[config.mk]
export PLATFORM = ihp-sg13g2
export DESIGN_NAME = prog_loader
export DESIGN_NICKNAME = d
export VERILOG_FILES = /design/src/rtl/prog_loader.sv
export SDC_FILE = /design/constraint.sdc
export NUM_CORES = 1
export LEC_CHECK = 0
export ABC_CLOCK_PERIOD_IN_PS = 1440
export BUFFER_PORTS_ARGS = -buffer_cell sg13g2_buf_1
export CAP_MARGIN = 20
export CORE_MARGIN = 20
export CORE_UTILIZATION = 53
export CTS_CLUSTER_DIAMETER = 200
export DETAILED_ROUTE_END_ITERATION = 10
export PLACE_DENSITY_LB_ADDON = 0.2
export SKIP_CTS_REPAIR_TIMING = 1
export SYNTH_ARGS = -nofsm -noshare
export SYNTH_HDL_FRONTEND = slang
export SYNTH_SLANG_ARGS = --single-unit
[constraint.sdc]
create_clock -name clk -period 1.44 [get_ports clk]
set_clock_uncertainty 0.1 [all_clocks]
set_input_delay 0.072 -clock clk [delete_from_list [all_inputs] [get_ports clk]]
set_output_delay 0.072 -clock clk [all_outputs]
set_load 0.03 [all_outputs]
[src/rtl/prog_loader.sv]
// ---------------------------------------------------------------------------
// prog_loader
//
// Purpose:
//   Writer side of the core's instruction memory. Receives a framed program
//   image over a valid/ready byte stream, assembles little-endian 32-bit
//   words, writes them to consecutive instruction-memory word addresses and
//   holds the core in reset until the whole image has been written and its
//   checksum verified.
//
//   Frame on the wire (every multi-byte field is LSB first):
//     4 bytes  magic word (MAGIC)
//     4 bytes  N, number of payload words
//     4*N      payload bytes
//     1 byte   checksum = XOR of all payload bytes
//
// Parameters:
//   ADDR_WIDTH  instruction-memory word-address width (capacity 2**ADDR_WIDTH)
//   MAGIC       expected frame header value
//
// Ports:
//   clk           in   clock
//   rst           in   synchronous active-low reset
//   in_valid      in   byte source has data
//   in_ready      out  loader accepts a byte this cycle
//   in_data       in   byte value [7:0]
//   reload        in   single-cycle pulse, restarts loading from DONE or ERR
//   imem_wr_en    out  instruction-memory write strobe (one cycle per word)
//   imem_wr_addr  out  word address of the write [ADDR_WIDTH-1:0]
//   imem_wr_data  out  write data [31:0]
//   core_rst_n    out  registered active-low reset to the core pipeline
//   done          out  image loaded and verified
//   error         out  frame error (sticky until reload or rst)
// ---------------------------------------------------------------------------
module prog_loader #(
    parameter int          ADDR_WIDTH = 10,
    parameter logic [31:0] MAGIC      = 32'h4C564931
) (
    input  logic                  clk,
    input  logic                  rst,
    input  logic                  in_valid,
    output logic                  in_ready,
    input  logic [7:0]            in_data,
    input  logic                  reload,
    output logic                  imem_wr_en,
    output logic [ADDR_WIDTH-1:0] imem_wr_addr,
    output logic [31:0]           imem_wr_data,
    output logic                  core_rst_n,
    output logic                  done,
    output logic                  error
);

    // Word counter and stored length are one bit wider than the address so
    // that a full-memory image (N == 2**ADDR_WIDTH) can be represented.
    localparam int          CW        = ADDR_WIDTH + 1;
    localparam logic [32:0] MAX_WORDS = 33'(1) << ADDR_WIDTH;

    typedef enum logic [2:0] {
        S_MAGIC = 3'd0,
        S_LEN   = 3'd1,
        S_DATA  = 3'd2,
        S_CSUM  = 3'd3,
        S_DONE  = 3'd4,
        S_ERR   = 3'd5
    } state_t;

    state_t          r_state;
    state_t          w_state_nxt;

    logic [1:0]      r_byte_idx;
    logic [31:0]     r_shift;
    logic [CW-1:0]   r_len;
    logic [CW-1:0]   r_wcnt;
    logic [7:0]      r_csum;

    logic            r_wr_en;
    logic [ADDR_WIDTH-1:0] r_wr_addr;
    logic [31:0]     r_wr_data;
    logic            r_done;
    logic            r_error;
    logic            r_core_rst_n;

    logic            w_in_ready;
    logic            w_accept;
    logic            w_last_byte;
    logic [31:0]     w_word;
    logic [CW-1:0]   w_wcnt_inc;
    logic            w_reload;
    logic            w_len_bad;
    logic            w_len_zero;
    logic            w_done_nxt;
    logic            w_error_nxt;

    // The incoming byte enters at the top of the shift register, so after
    // four bytes the first one received sits in bits [7:0] (little-endian).
    assign w_word      = {in_data, r_shift[31:8]};
    assign w_accept    = in_valid && in_ready;
    assign w_last_byte = (r_byte_idx == 2'd3);
    assign w_wcnt_inc  = r_wcnt + CW'(1);
    assign w_reload    = reload && ((r_state == S_DONE) || (r_state == S_ERR));
    assign w_len_bad   = ({1'b0, w_word} > MAX_WORDS);
    assign w_len_zero  = (w_word == 32'd0);

    // -----------------------------------------------------------------------
    // FSM process 1: state register
    // -----------------------------------------------------------------------
    always_ff @(posedge clk) begin
        if (!rst) begin
            r_state <= S_MAGIC;
        end else begin
            r_state <= w_state_nxt;
        end
    end

    // -----------------------------------------------------------------------
    // FSM process 2: next-state logic
    // -----------------------------------------------------------------------
    always_comb begin
        w_state_nxt = r_state;
        case (r_state)
            S_MAGIC: begin
                if (w_accept && w_last_byte) begin
                    w_state_nxt = (w_word == MAGIC) ? S_LEN : S_ERR;
                end
            end
            S_LEN: begin
                if (w_accept && w_last_byte) begin
                    if (w_len_bad) begin
                        w_state_nxt = S_ERR;
                    end else if (w_len_zero) begin
                        w_state_nxt = S_CSUM;
                    end else begin
                        w_state_nxt = S_DATA;
                    end
                end
            end
            S_DATA: begin
                if (w_accept && w_last_byte && (w_wcnt_inc == r_len)) begin
                    w_state_nxt = S_CSUM;
                end
            end
            S_CSUM: begin
                if (w_accept) begin
                    w_state_nxt = (in_data == r_csum) ? S_DONE : S_ERR;
                end
            end
            S_DONE, S_ERR: begin
                if (reload) begin
                    w_state_nxt = S_MAGIC;
                end
            end
            default: w_state_nxt = S_MAGIC;
        endcase
    end

    // -----------------------------------------------------------------------
    // FSM process 3: output decode
    // The status flags are decoded from the next state and then registered,
    // so done/error/core_rst_n change on the same edge as the state and are
    // free of decode glitches.
    // -----------------------------------------------------------------------
    always_comb begin
        w_in_ready  = 1'b0;
        w_done_nxt  = 1'b0;
        w_error_nxt = 1'b0;
        case (r_state)
            S_MAGIC, S_LEN, S_DATA, S_CSUM: w_in_ready = 1'b1;
            default:                        w_in_ready = 1'b0;
        endcase
        w_done_nxt  = (w_state_nxt == S_DONE);
        w_error_nxt = (w_state_nxt == S_ERR);
    end

    // Reset is synchronous, so the state may still read as active while rst
    // is low; gating with rst keeps the source from being handshaken then.
    assign in_ready = rst && w_in_ready;

    // -----------------------------------------------------------------------
    // Datapath: byte assembly, length capture, checksum, write port, flags
    // -----------------------------------------------------------------------
    always_ff @(posedge clk) begin
        if (!rst) begin
            r_byte_idx   <= 2'd0;
            r_shift      <= 32'd0;
            r_len        <= '0;
            r_wcnt       <= '0;
            r_csum       <= 8'd0;
            r_wr_en      <= 1'b0;
            r_wr_addr    <= '0;
            r_wr_data    <= 32'd0;
            r_done       <= 1'b0;
            r_error      <= 1'b0;
            r_core_rst_n <= 1'b0;
        end else begin
            // Write strobe is a single-cycle pulse; address/data hold.
            r_wr_en <= 1'b0;

            if (w_reload) begin
                r_byte_idx <= 2'd0;
                r_shift    <= 32'd0;
                r_len      <= '0;
                r_wcnt     <= '0;
                r_csum     <= 8'd0;
            end else if (w_accept) begin
                case (r_state)
                    S_MAGIC: begin
                        r_byte_idx <= r_byte_idx + 2'd1;
                        r_shift    <= w_word;
                    end
                    S_LEN: begin
                        r_byte_idx <= r_byte_idx + 2'd1;
                        r_shift    <= w_word;
                        if (w_last_byte && !w_len_bad) begin
                            r_len  <= w_word[CW-1:0];
                            r_wcnt <= '0;
                        end
                    end
                    S_DATA: begin
                        r_byte_idx <= r_byte_idx + 2'd1;
                        r_shift    <= w_word;
                        r_csum     <= r_csum ^ in_data;
                        if (w_last_byte) begin
                            r_wr_en   <= 1'b1;
                            r_wr_addr <= r_wcnt[ADDR_WIDTH-1:0];
                            r_wr_data <= w_word;
                            r_wcnt    <= w_wcnt_inc;
                        end
                    end
                    default: begin
                        // CSUM byte is only compared; nothing to store.
                    end
                endcase
            end

            r_done       <= w_done_nxt;
            r_error      <= w_error_nxt;
            r_core_rst_n <= w_done_nxt;
        end
    end

    assign imem_wr_en   = r_wr_en;
    assign imem_wr_addr = r_wr_addr;
    assign imem_wr_data = r_wr_data;
    assign done         = r_done;
    assign error        = r_error;
    assign core_rst_n   = r_core_rst_n;

endmodule

# Word-level counts from Yosys, hierarchy flattened
# Index checks and enable logic that the tools add are counted.
# totals
inputBits,12
output_inout_bits,47
wordCells,68
reg_bits,112
# op_classes
n_reduce_logical,21
order_cmp,1
addsub,2
n_eq_ne,13
bitwise_logic,5
mux,15
# ops
cell,n
== test 32 x 31 -> 1 bit (second input constant),1
greater-than comparator 32 x 11 -> 1 bit (second input constant),1
logical NOT 32 bit,1
two-way mux 11 bit,2
one-hot mux 11 bit (2 select lines),1
two-way mux 3 bit,7
one-hot mux 3 bit (5 select lines),1
== test 3 bit (second input constant),4
adder 11 x 1 -> 11 bit (second input constant),1
== test 11 bit,1
== test 8 bit,1
AND reduction 4 bit,2
OR reduction 4 bit,2
bitwise XOR 8 bit,1
== test 3 x 2 -> 1 bit (second input constant),2
logical AND 1 bit,6
two-way mux 1 bit,4
inequality test 2 bit (second input constant),2
inverter 1 bit,4
AND reduction 2 bit,2
OR reduction 2 bit,2
== test 3 x 1 -> 1 bit (second input constant),1
logical NOT 3 bit,1
AND reduction 3 bit,1
6 further kinds,6

# Depth between registers and ports, before layout
# Gate-level depths: netlist of run 1.
# depth
depth_word,10
ltp_mapped,9

# Least setup slack after synthesis of run 1
# OpenSTA, ideal clock, no wires.
# synth_path
kind,register to register
startpoint,register r_wcnt[1]
endpoint,"register r_error, in the netlist error"
path_buffers,3
period_less_slack_ns,1.462
path_slack_ns,-0.022
required_ns,1.200
t_arrival_ns,1.222
stages_incl_launch_ff,10
cell_sequence,dfrbpq_1 > buf_16 > and4_1 > buf_4 > and3_2 > buf_8 > nand2_1 > xnor2_1 > nand4_1 > a221oi_1
# synth_via
elab_chain_cells,6
# synth_rtl
element,line_no,source
"start, declared",73,logic [CW-1:0] r_wcnt;
"start signal, assigned",226,r_wcnt <= w_wcnt_inc;
adder 11 x 1 -> 11 bit,99,assign w_wcnt_inc = r_wcnt + CW'(1);
== test 11 bit,138,if (w_accept && w_last_byte && (w_wcnt_inc == r_len)) begin
logical AND 1 bit,138,
two-way mux 3 bit,138,
one-hot mux 3 bit (5 select lines),120,case (r_state)
== test 3 bit,171,w_error_nxt = (w_state_nxt == S_ERR);
"end signal, assigned",236,r_error <= w_error_nxt;
"end, declared",80,logic r_error;
# Every way passes these cells.
# A chain may end at the register's enable or synchronous reset.

# Final worst setup path of run 1
# layout_path
startpoint,register r_shift[31]
endpoint,register r_len[5]
# layout_via
elab_chain_cells,4
# layout_rtl
element,line_no,source
"start, declared",71,logic [31:0] r_shift;
"start signal, assigned",208,r_shift <= w_word;
"start signal, assigned",212,r_shift <= w_word;
"start signal, assigned",220,r_shift <= w_word;
greater-than comparator 32 x 11 -> 1 bit,101,"assign w_len_bad = ({1'b0, w_word} > MAX_WORDS);"
logical NOT 1 bit,213,if (w_last_byte && !w_len_bad) begin
logical AND 1 bit,213,
AND reduction 3 bit (no line),--,
"end signal, assigned",214,r_len <= w_word[CW-1:0];
"end, declared",72,logic [CW-1:0] r_len;
# Every way passes these cells.

==> results of run 1 <==
[power breakdown]
part	switching (uW)	internal, uW	total [uW]
clock	700	856	1560
combinational	127	66.8	193
sequential	7.62	3920	3930
total	834	4850	5680
[placed cells by master (no fill, tap or decap), drive strengths merged]
cell type    netlist  layout
and4               3       3
a221oi             8       8
nor2              24      24
xor2              12      12
and3               2       2
nand3b             3       3
a21oi             85      85
dfrbpq           104     104
nand2b             6       6
a22oi              3       3
tiehi              1     104
or3                2       2
inv               12      20
nand2            160     160
nand4             14      14
and2              16      16
dlygate4sd3        0       9
xnor2             13      13
o21ai              6       6
nor2b              5       5
nor3              15      15
mux2              12      12
a21o               5       5
nand3             13      13
buf               49     199
nor4               8       8
or2                3       3
or4                3       3
[registers in the layout (all words and copies together), names as in the netlist]
name          flops
imem_wr_data     32
r_shift          24
r_len            11
r_wcnt           11
imem_wr_addr     10
r_csum            8
r_state           3
r_byte_idx        2
core_rst_n        1
error             1
imem_wr_en        1
[layer usage]
metal	part of all wire	global-route usage	wire length (microns)	vias up
Metal1	-	-	-	2482
Metal2	0.59	0.2329	11160	2079
Metal3	0.36	0.1105	6798	145
Metal4	0.045	0	853	4
Metal5	0.0038	0	72	-
[tightest hold or removal path: stages]
cell     delay (ns)
buf_1          0.08
buf_1          0.11
nand2_1        0.05
xor2_1         0.08
nor2_1         0.04
[metrics by stage]
step	TNS, ns	total power [uW]
floorplan	0	4072
global placement	-1.068	4142
detailed placement	-1.891	4144
CTS	-2.720	5698
global route	-2.748	5846
finish	-0.3935	5681
[kinds of logic (layout without fill, tap and decap cells)]
group / after synthesis / in the layout / share of synthesized area
AOI/OAI and AO/OA: 107 / 107 / 0.1072
xor gates and xnor gates: 25 / 25 / 0.03748
buffers and inverters: 61 / 228 / 0.06334
DFF: 104 / 104 / 0.5262
muxes: 12 / 12 / 0.02249
other: 1 / 104 / 0.0007496
and+or+nand+nor: 277 / 277 / 0.2425
[how the worst max path moves through the flow]
stage / from / end / slack [ns] / cells after the start
detailed placement: r_byte_idx[1] / imem_wr_data[31] / -0.1 / 9
global route: r_shift[31] / r_len[5] / -0.17 / 9
CTS: r_byte_idx[1] / imem_wr_data[31] / -0.12 / 9
finish: r_shift[31] / r_len[5] / -0.06 / 9
global placement: r_byte_idx[1] / imem_wr_data[18] / -0.08 / 9
floorplan: r_wcnt[1] / error / 0.01 / 9
[cell type report]
type / count / area, sq um / area share
Multi-Input combinational cell: 421 / 4046 / 0.3341
Timing Repair Buffer: 191 / 1707 / 0.1410
Inverter: 12 / 67.13 / 0.005543
Tie cell: 104 / 754.8 / 0.06232
Clock buffer: 17 / 391.9 / 0.03236
Sequential cell: 104 / 5100 / 0.4211
Clock inverter: 8 / 43.55 / 0.003596
==> out/qor.csv, run 1 <==
stage,metric,value,unit
worst_setup_path,WP data required,1.57,ns
flow_run,Max-cap violations,0,
run_status,failing checks,"max-fanout violations, negative setup slack",
worst_hold_path,Hold Path Sink,r_csum[7],
power_and_ir_drop,P_leak,0.4116,uW
route,Post-Route WL,18880,microns
grt,first-pass GRT wire length,29120,microns
route,DR iter-0 viols,264,
worst_setup_path,"delay-heaviest family, CP",simple AND/OR/NAND/NOR gates,
logic_synthesis,Netlist cell types,40,
logic_synthesis,Yosys top cell area share,0.5262,
route,per-cell routed wire length,22.04,microns
worst_setup_path,Worst R2R Setup Slack,-0.06,ns
route,first-pass iteration count of the detailed router,4,
die,die height,175.2,microns
worst_setup_path,worst r2r dst,r_len[5],
worst_setup_path,CP cell instances,nor4_2 -> nand3_1 -> nor4_2 -> nand3_1 -> buf_4 -> buf_16 -> buf_8 -> mux2_1 -> and2_1,
worst_setup_path,CP Max Fanout,6,
logic_synthesis,Mapped Avg Cell Area,16.49,sq um
sta,RSZ-0062 raised after global routing,yes,
place,hpwl dp,14370,microns
sta,Setup WS post-layout,-0.05930,ns
worst_setup_path,crit path max-delay cell type,dfrbpq_2,
die,initial core utilization,0.5426,
route,Vias,4710,
worst_hold_path,worst hold start,in_data[7],
grt,largest net degree at the start of global routing,17,
sta,Final min period,1.499,ns
die,total die area,30680,sq um
final_layout,"Core Util, Final",0.6787,
place,routability cong.,0.4926,
final_layout,Nets,863,
worst_setup_path,Worst Reg-to-Reg Cells,9,
sta,max-fanout violation count,1,
die,tap cells,0,
worst_setup_path,CP Buf/Inv Count,3,
final_layout,ratio of cells with drive above 1 in the final layout,0.09102,
worst_hold_path,worst hold path depth,5,
die,number of I/O pins,59,
final_layout,Non-Filler Instances,857,
final_layout,fill cell count,902,
logic_synthesis,"Seq/Total Area, Yosys",0.5262,
place,Setup WS pre-CTS,-0.09746,ns
sta,Slew Limit Headroom,0.8461,
power_and_ir_drop,VDD IR max,6337,uV
clock_network,Clk Tree Root Cell,buf_4,
clock_network,Max clock buf depth,2,
sta,Worst-Margin Slew,0.3859,ns
final_layout,Layout area overhead,25.09,%
worst_setup_path,Critical Path AT,1.63,ns
final_layout,fin area,12110,sq um
run_status,status,"complete, but fails checks",
worst_setup_path,critical path capture point type,flip-flop,
final_layout,Ant. Diodes,0,
sta,Hold WS,0.02893,ns
place,Placed Area,11180,sq um
sta,FMAX,667.0,MHz
clock_network,CTS tree,built,
die,die outline width,175.2,microns
grt,via count of the first global-routing pass,4573,
worst_setup_path,critical path type,flip-flop to flip-flop,
logic_synthesis,Mapped Cells,587,
grt,All-Layer GR Usage,0.08208,
logic_synthesis,Yosys reg bits,104,
worst_setup_path,crit start category,flip-flop,
power_and_ir_drop,cell area power density,469.1,nW/um^2
logic_synthesis,"top cells by area, synth","dfrbpq_1 53%, nand2_1 12%, a21oi_1 8.0%",
die,std cell rows,35,
clock_network,clock latency on the worst-skew pair,0.34,ns
worst_hold_path,worst hold path class,input port to flip-flop,
clock_network,clk sinks,104,
sta,Final Hold Viols,0,
worst_setup_path,"Largest stage delay, worst path",0.19,ns
route,Vias/cell,5.496,
place,Post-Place Cells,808,
sta,Final Setup Violations,13,
sta,crit share post-route,1.041,
clock_network,CTS Buf Count,17,
logic_synthesis,"Cell Area, Synth",9682,sq um
clock_network,"Reg clk slew, reported paths",0.04,ns
logic_synthesis,Commonest cells post-synth,"159 x nand2_1, 104 x dfrbpq_1, 85 x a21oi_1",
grt,"Remaining Overflow, GRT",0,
clock_network,htree depth,4,
grt,initial antenna violation count,0,
route,DRC Markers,0,
logic_synthesis,Synth Flop Type,dfrbpq_1,
logic_synthesis,YS warnings,1,
die,CORE AREA,17840,sq um
logic_synthesis,top-count cell post-synth,nand2_1,
route,Detail Route Antenna Nets,0,
logic_synthesis,dominant cell type by area after synthesis,dfrbpq_1,
sta,Slew Limit Fails,0,
place,Port-buffer cells,58,
worst_setup_path,R2R Path Start,r_shift[31],
(Power assumes the default switching activity.)
==> inputs of run 2 (changes only) <==
--- a/config.mk
+++ b/config.mk
@@ -5,13 +5,14 @@
 export SDC_FILE = /design/constraint.sdc
 export NUM_CORES = 1
 export LEC_CHECK = 0
-export ABC_CLOCK_PERIOD_IN_PS = 1440
+export ABC_CLOCK_PERIOD_IN_PS = 1300
 export BUFFER_PORTS_ARGS = -buffer_cell sg13g2_buf_1
 export CAP_MARGIN = 20
 export CORE_MARGIN = 20
 export CORE_UTILIZATION = 53
 export CTS_CLUSTER_DIAMETER = 200
 export DETAILED_ROUTE_END_ITERATION = 10
+export GPL_TIMING_DRIVEN = 0
 export PLACE_DENSITY_LB_ADDON = 0.2
 export SKIP_CTS_REPAIR_TIMING = 1
 export SYNTH_ARGS = -nofsm -noshare
==> constraint.sdc (replaced) <==
create_clock -name clk -period 1.3 [get_ports clk]
set_clock_uncertainty 0.1 [all_clocks]
set_input_delay 0.065 -clock clk [delete_from_list [all_inputs] [get_ports clk]]
set_output_delay 0.065 -clock clk [all_outputs]
set_load 0.03 [all_outputs]
==> run 2 against run 1 <==
  * The run still ends with max-fanout violations, negative setup slack unresolved
  * Non-clock buffer count increased by 8
  * Global-route usage increased by 0.56 points
  * Sequential share of layout area decreased by 4.2 points
  * Largest cell class unchanged
==> out/qor.csv, run 2 (synthesis results as in run 1) <==
stage,metric,value,unit
clock_network,clock latency on the worst-skew pair,0.35,ns
final_layout,"commonest non-fill, non-tap cell in the layout",buf_1,
sta,Slew Limit Fails,0,
final_layout,Layout area overhead,39.45,%
worst_setup_path,CP Max Fanout,5,
clock_network,Max clock buf depth,2,
clock_network,CTS tree,built,
sta,FMAX,609.9,MHz
power_and_ir_drop,VDD IR max,4714,uV
route,first-pass iteration count of the detailed router,4,
clock_network,Clk Tree Root Cell,buf_4,
route,WL Metal2,12850,microns
place,Post-Place Cells,780,
grt,via count of the first global-routing pass,4454,
route,Vias/cell,5.871,
grt,All-Layer GR Usage,0.08773,
clock_network,htree depth,4,
final_layout,"commonest cells after routing, fill and taps aside","124 x buf_1, 122 x nand2_1, 104 x tiehi",
die,die height,175.2,microns
die,initial core utilization,0.5426,
route,DR iter-0 viols,377,
power_and_ir_drop,P_leak,0.3817,uW
sta,Final Setup Violations,53,
die,number of I/O pins,59,
die,CORE AREA,17840,sq um
route,wire length on Metal3,8272,microns
sta,Final min period,1.640,ns
die,tap cells,0,
worst_setup_path,WP data required,1.39,ns
worst_hold_path,worst hold path class,input port to flip-flop,
route,Post-Route WL,22900,microns
final_layout,max reg flops,32,
clock_network,clk sinks,104,
worst_setup_path,critical path type,flip-flop to flip-flop,
route,DRC Markers,0,
grt,first-pass GRT wire length,30610,microns
flow_run,Max-cap violations,0,
clock_network,"Reg clk slew, reported paths",0.04,ns
sta,max-fanout violation count,1,
sta,Setup WS post-layout,-0.3396,ns
route,routed wl Metal4,1782,microns
route,Vias,5078,
final_layout,Nets,871,
place,Setup WS pre-CTS,-0.5625,ns
place,routability cong.,0.4915,
worst_setup_path,Critical Path AT,1.73,ns
final_layout,Non-Filler Instances,865,
sta,Slew Limit Headroom,0.8897,
worst_setup_path,critical path capture point type,flip-flop,
final_layout,ratio of cells with drive above 1 in the final layout,0.2150,
sta,RSZ-0062 raised after global routing,yes,
clock_network,CTS Buf Count,17,
power_and_ir_drop,Tot Pwr,6341,uW
place,Placed Area,11100,sq um
run_status,status,"complete, but fails checks",
die,die outline width,175.2,microns
final_layout,Ant. Diodes,0,
final_layout,fill cell count,724,
final_layout,fin area,13500,sq um
place,hpwl dp,15390,microns
worst_setup_path,crit start category,flip-flop,
run_status,failing checks,"max-fanout violations, negative setup slack",
route,per-cell routed wire length,26.48,microns
sta,crit share post-route,1.261,
grt,"Remaining Overflow, GRT",0,
final_layout,"Core Util, Final",0.7566,
route,Detail Route Antenna Nets,0,
sta,Final Hold Viols,0,
grt,largest net degree at the start of global routing,17,
power_and_ir_drop,cell area power density,469.7,nW/um^2
sta,Worst-Margin Slew,0.2765,ns
die,std cell rows,35,
grt,initial antenna violation count,0,
place,Port-buffer cells,55,
die,total die area,30680,sq um
==> run 2: changes by cell type in the layout (fill, tap and decap cells not counted), moves of 17 or more <==
cell | before | now
buf_1 | 152 | 124
buf_8 | 23 | 44
buf_16 | 2 | 19
a21oi_1 | 79 | 51
nand2_2 | 4 | 38
a21oi_2 | 6 | 34
nand2_1 | 156 | 122
==> run 2: path summary, 6_finish.rpt <==
kind | startpoint | slack (ns) | cells past startpoint | to
hold reg to reg | imem_wr_data[25] | 0.20 | 2 | imem_wr_data[25]
setup / recovery | r_wcnt[2] | -0.34 | 9 | error
hold / removal | reload | 0.04 | 3 | r_len[6]
setup reg to reg | r_wcnt[2] | -0.34 | 9 | error
==> run 2: report_power, final <==
part,internal [uW],switching (uW)
combinational,74.2,153
sequential,4350,16.4
clock,949,800
==> run 2: critical path: stages (launching register included) <==
cell and delay, ns:
dfrbpq_1 0.19, buf_8 0.08, buf_2 0.09, nand3_1 0.16
xnor2_1 0.12, nand4_1 0.17, nor4_2 0.16, nand4_1 0.15
buf_2 0.11, a221oi_1 0.15
==> run 2: area by class of cell <==
cell class / count / area [sq um] / area share
multi-input combinational: 421 / 4329 / 0.3207
sequential: 104 / 5117 / 0.3790
inverter: 12 / 78.02 / 0.005779
buffer: 40 / 705.8 / 0.05228
clock inverter: 8 / 43.55 / 0.003225
tie: 104 / 754.8 / 0.05591
clock buffer: 17 / 391.9 / 0.02903
timing repair buffer: 159 / 2081 / 0.1541
==> run 2: per-layer routing <==
metal / GRT usage / vias up / part of all wire
Metal1: - / 2509 / -
Metal2: 0.2438 / 2324 / 0.56
Metal3: 0.1182 / 245 / 0.36
Metal4: 0.004870 / 0 / 0.078
Metal5: 0 / - / 0
==> run 2: per-stage QoR <==
step | TNS [ns] | hold slack (ns)
floorplan | -0.1264 | 0.05154
global placement | -8.660 | 0.1789
detailed placement | -28.66 | 0.1902
CTS | -30.53 | -0.1609
global route | -11.91 | 0.04318
finish | -6.828 | 0.03950
==> inputs of run 3 (changes only) <==
--- a/config.mk
+++ b/config.mk
@@ -9,7 +9,7 @@
 export BUFFER_PORTS_ARGS = -buffer_cell sg13g2_buf_1
 export CAP_MARGIN = 20
 export CORE_MARGIN = 20
-export CORE_UTILIZATION = 53
+export CORE_UTILIZATION = 30
 export CTS_CLUSTER_DIAMETER = 200
 export DETAILED_ROUTE_END_ITERATION = 10
 export GPL_TIMING_DRIVEN = 0
==> run 3 against run 2 <==
  * The run still ends with max-fanout violations, negative setup slack unresolved
  * Critical path type unchanged
  * Core utilization decreased by 31 points
  * Global-route usage is 2.8 points lower
  * Design area up 2.8%
  * Sequential power barely moved
  * Clock-buffer cell count is the same
  * Critical path depth is 1 higher
  * Via count fell by 4.2%
  * Worst hold slack got worse by 0.028 ns
  * Power increased by 17%
  * Largest power group unchanged
==> out/qor.csv, run 3 (synthesis results as in run 1) <==
stage,metric,value,unit
run_status,status,"complete, but fails checks",
run_status,failing checks,"max-fanout violations, negative setup slack",
route,Vias/cell,5.601,
worst_setup_path,WP data required,1.36,ns
flow_run,Max-cap violations,0,
sta,Slew Limit Fails,0,
worst_setup_path,critical path capture point type,flip-flop,
worst_setup_path,"delay-heaviest family, CP",simple AND/OR/NAND/NOR gates,
sta,crit share post-route,1.202,
final_layout,max reg flops,32,
worst_setup_path,Critical Path AT,1.63,ns
sta,Slew Limit Headroom,0.8983,
grt,All-Layer GR Usage,0.05963,
grt,first-pass GRT wire length,32200,microns
worst_setup_path,"Largest stage delay, worst path",0.20,ns
final_layout,"Core Util, Final",0.4460,
worst_setup_path,Worst Reg-to-Reg Cells,10,
sta,RSZ-0062 raised after global routing,yes,
clock_network,CTS Buf Count,17,
clock_network,clk sinks,104,
die,tap cells,0,
final_layout,fin area,13890,sq um
place,Placed Area,11100,sq um
sta,Final Setup Violations,55,
die,die height,219.6,microns
clock_network,"Reg clk slew, reported paths",0.03,ns
place,Port-buffer cells,55,
worst_setup_path,CP Max Fanout,8,
die,total die area,48240,sq um
place,Setup WS pre-CTS,-0.6263,ns
sta,Final Hold Viols,0,
worst_hold_path,Hold Path Sink,r_csum[6],
final_layout,ratio of cells with drive above 1 in the final layout,0.2244,
grt,via count of the first global-routing pass,4524,
die,die outline width,219.6,microns
route,first-pass iteration count of the detailed router,5,
route,Detail Route Antenna Nets,0,
grt,initial antenna violation count,0,
final_layout,Ant. Diodes,0,
route,per-cell routed wire length,26.31,microns
final_layout,"commonest non-fill, non-tap cell in the layout",nand2_1,
power_and_ir_drop,Tot Pwr,7446,uW
route,Post-Route WL,22860,microns
worst_setup_path,Worst R2R Setup Slack,-0.26,ns
worst_setup_path,crit start category,flip-flop,
place,routability cong.,0.5051,
worst_setup_path,crit path max-delay cell type,dfrbpq_2,
clock_network,Max clock buf depth,2,
power_and_ir_drop,VDD IR max,9216,uV
sta,Setup WS post-layout,-0.2624,ns
worst_hold_path,worst hold path class,input port to flip-flop,
worst_setup_path,CP most frequent cell,buf_8,
final_layout,"commonest cells after routing, fill and taps aside","121 x nand2_1, 118 x buf_1, 104 x tiehi",
grt,largest net degree at the start of global routing,17,
grt,"Remaining Overflow, GRT",0,
worst_setup_path,CP cell instances,buf_8 -> and4_1 -> buf_8 -> and3_2 -> buf_8 -> nand2_2 -> xnor2_1 -> nand4_1 -> buf_2 -> a221oi_1,
final_layout,Non-Filler Instances,869,
die,CORE AREA,31130,sq um
power_and_ir_drop,P_leak,1.172,uW
sta,Final min period,1.562,ns
final_layout,Nets,875,
route,DRC Markers,0,
route,DR iter-0 viols,217,
place,Post-Place Cells,780,
clock_network,Clk Tree Root Cell,buf_8,
sta,max-fanout violation count,1,
die,number of I/O pins,59,
sta,Worst-Margin Slew,0.2551,ns
worst_setup_path,CP Buf/Inv Count,4,
clock_network,CTS tree,built,
place,hpwl dp,16500,microns
die,std cell rows,46,
sta,FMAX,640.1,MHz
die,initial core utilization,0.3110,
worst_hold_path,worst hold start,in_data[6],
clock_network,clock latency on the worst-skew pair,0.30,ns
worst_setup_path,critical path type,flip-flop to flip-flop,
worst_setup_path,R2R Path Start,r_wcnt[1],
power_and_ir_drop,cell area power density,536.2,nW/um^2
final_layout,Layout area overhead,43.42,%
clock_network,htree depth,4,
route,Vias,4867,
worst_hold_path,worst hold path depth,4,
worst_setup_path,worst r2r dst,error,
-- run 3: changes by cell type in the layout (fill, tap and decap cells not counted), moves of 2 or more --
cell / previous run / this run
buf_8: 44 / 30
buf_16: 19 / 32
buf_1: 124 / 118
buf_2: 11 / 16
dlygate4sd3_1: 10 / 15
nor4_1: 4 / 2
nor4_2: 4 / 6
-- run 3: layer usage --
layer   up-vias  track usage  wire [microns]
Metal1     2518            -               -
Metal2     2219       0.1578           12700
Metal4        2    0.0003664             790
Metal3      128      0.08822            9364
Metal5        -            0               5
-- run 3: through the flow --
step / setup TNS (ns) / hold slack, ns
after floorplan: -0.1264 / 0.05154
after global placement: -16.06 / 0.1872
after detailed placement: -32.52 / 0.1894
after CTS: -34.25 / -0.1312
after global routing: -11.86 / 0.01810
final: -7.794 / 0.01100
-- run 3: how the worst max path moves through the flow --
| stage | from | to | slack (ns) | depth (start not counted) |
|---|---|---|---|---|
| 6_report | r_wcnt[1] | error | -0.26 | 10 |
| 5_1_grt | r_byte_idx[0] | error | -0.33 | 10 |
| 4_1_cts | r_state[0] | imem_wr_data[22] | -0.64 | 12 |
| 3_5_place_dp | r_state[0] | imem_wr_data[22] | -0.63 | 12 |
| 3_3_place_gp | rst | error | -0.35 | 10 |
| 2_1_floorplan | r_wcnt[0] | error | -0.07 | 9 |
-- run 3: layout make-up --
| class | instances | area [sq um] |
|---|---|---|
| repair buffers | 161 | 2081 |
| plain buffers | 42 | 705.8 |
| multi-input cells | 421 | 4355 |
| tie cells | 104 | 754.8 |
| flip-flops and latches | 104 | 5118 |
| clock inverters | 8 | 43.55 |
| inverters | 12 | 78.02 |
| clock buffers | 17 | 749.3 |
| fillers | 1880 | 17250 |
-- run 3: power by group --
group	switching [uW]	total, uW	internal, uW
Clock	966	2830	1860
Combinational	152	243	90.1
Sequential	17.1	4370	4360
Total	1140	7450	6310
-- run 3: tightest hold or removal path, stage by stage --
cell     delay [ns]
buf_1          0.14
nand2_1        0.07
xor2_1         0.07
nor2_1         0.03
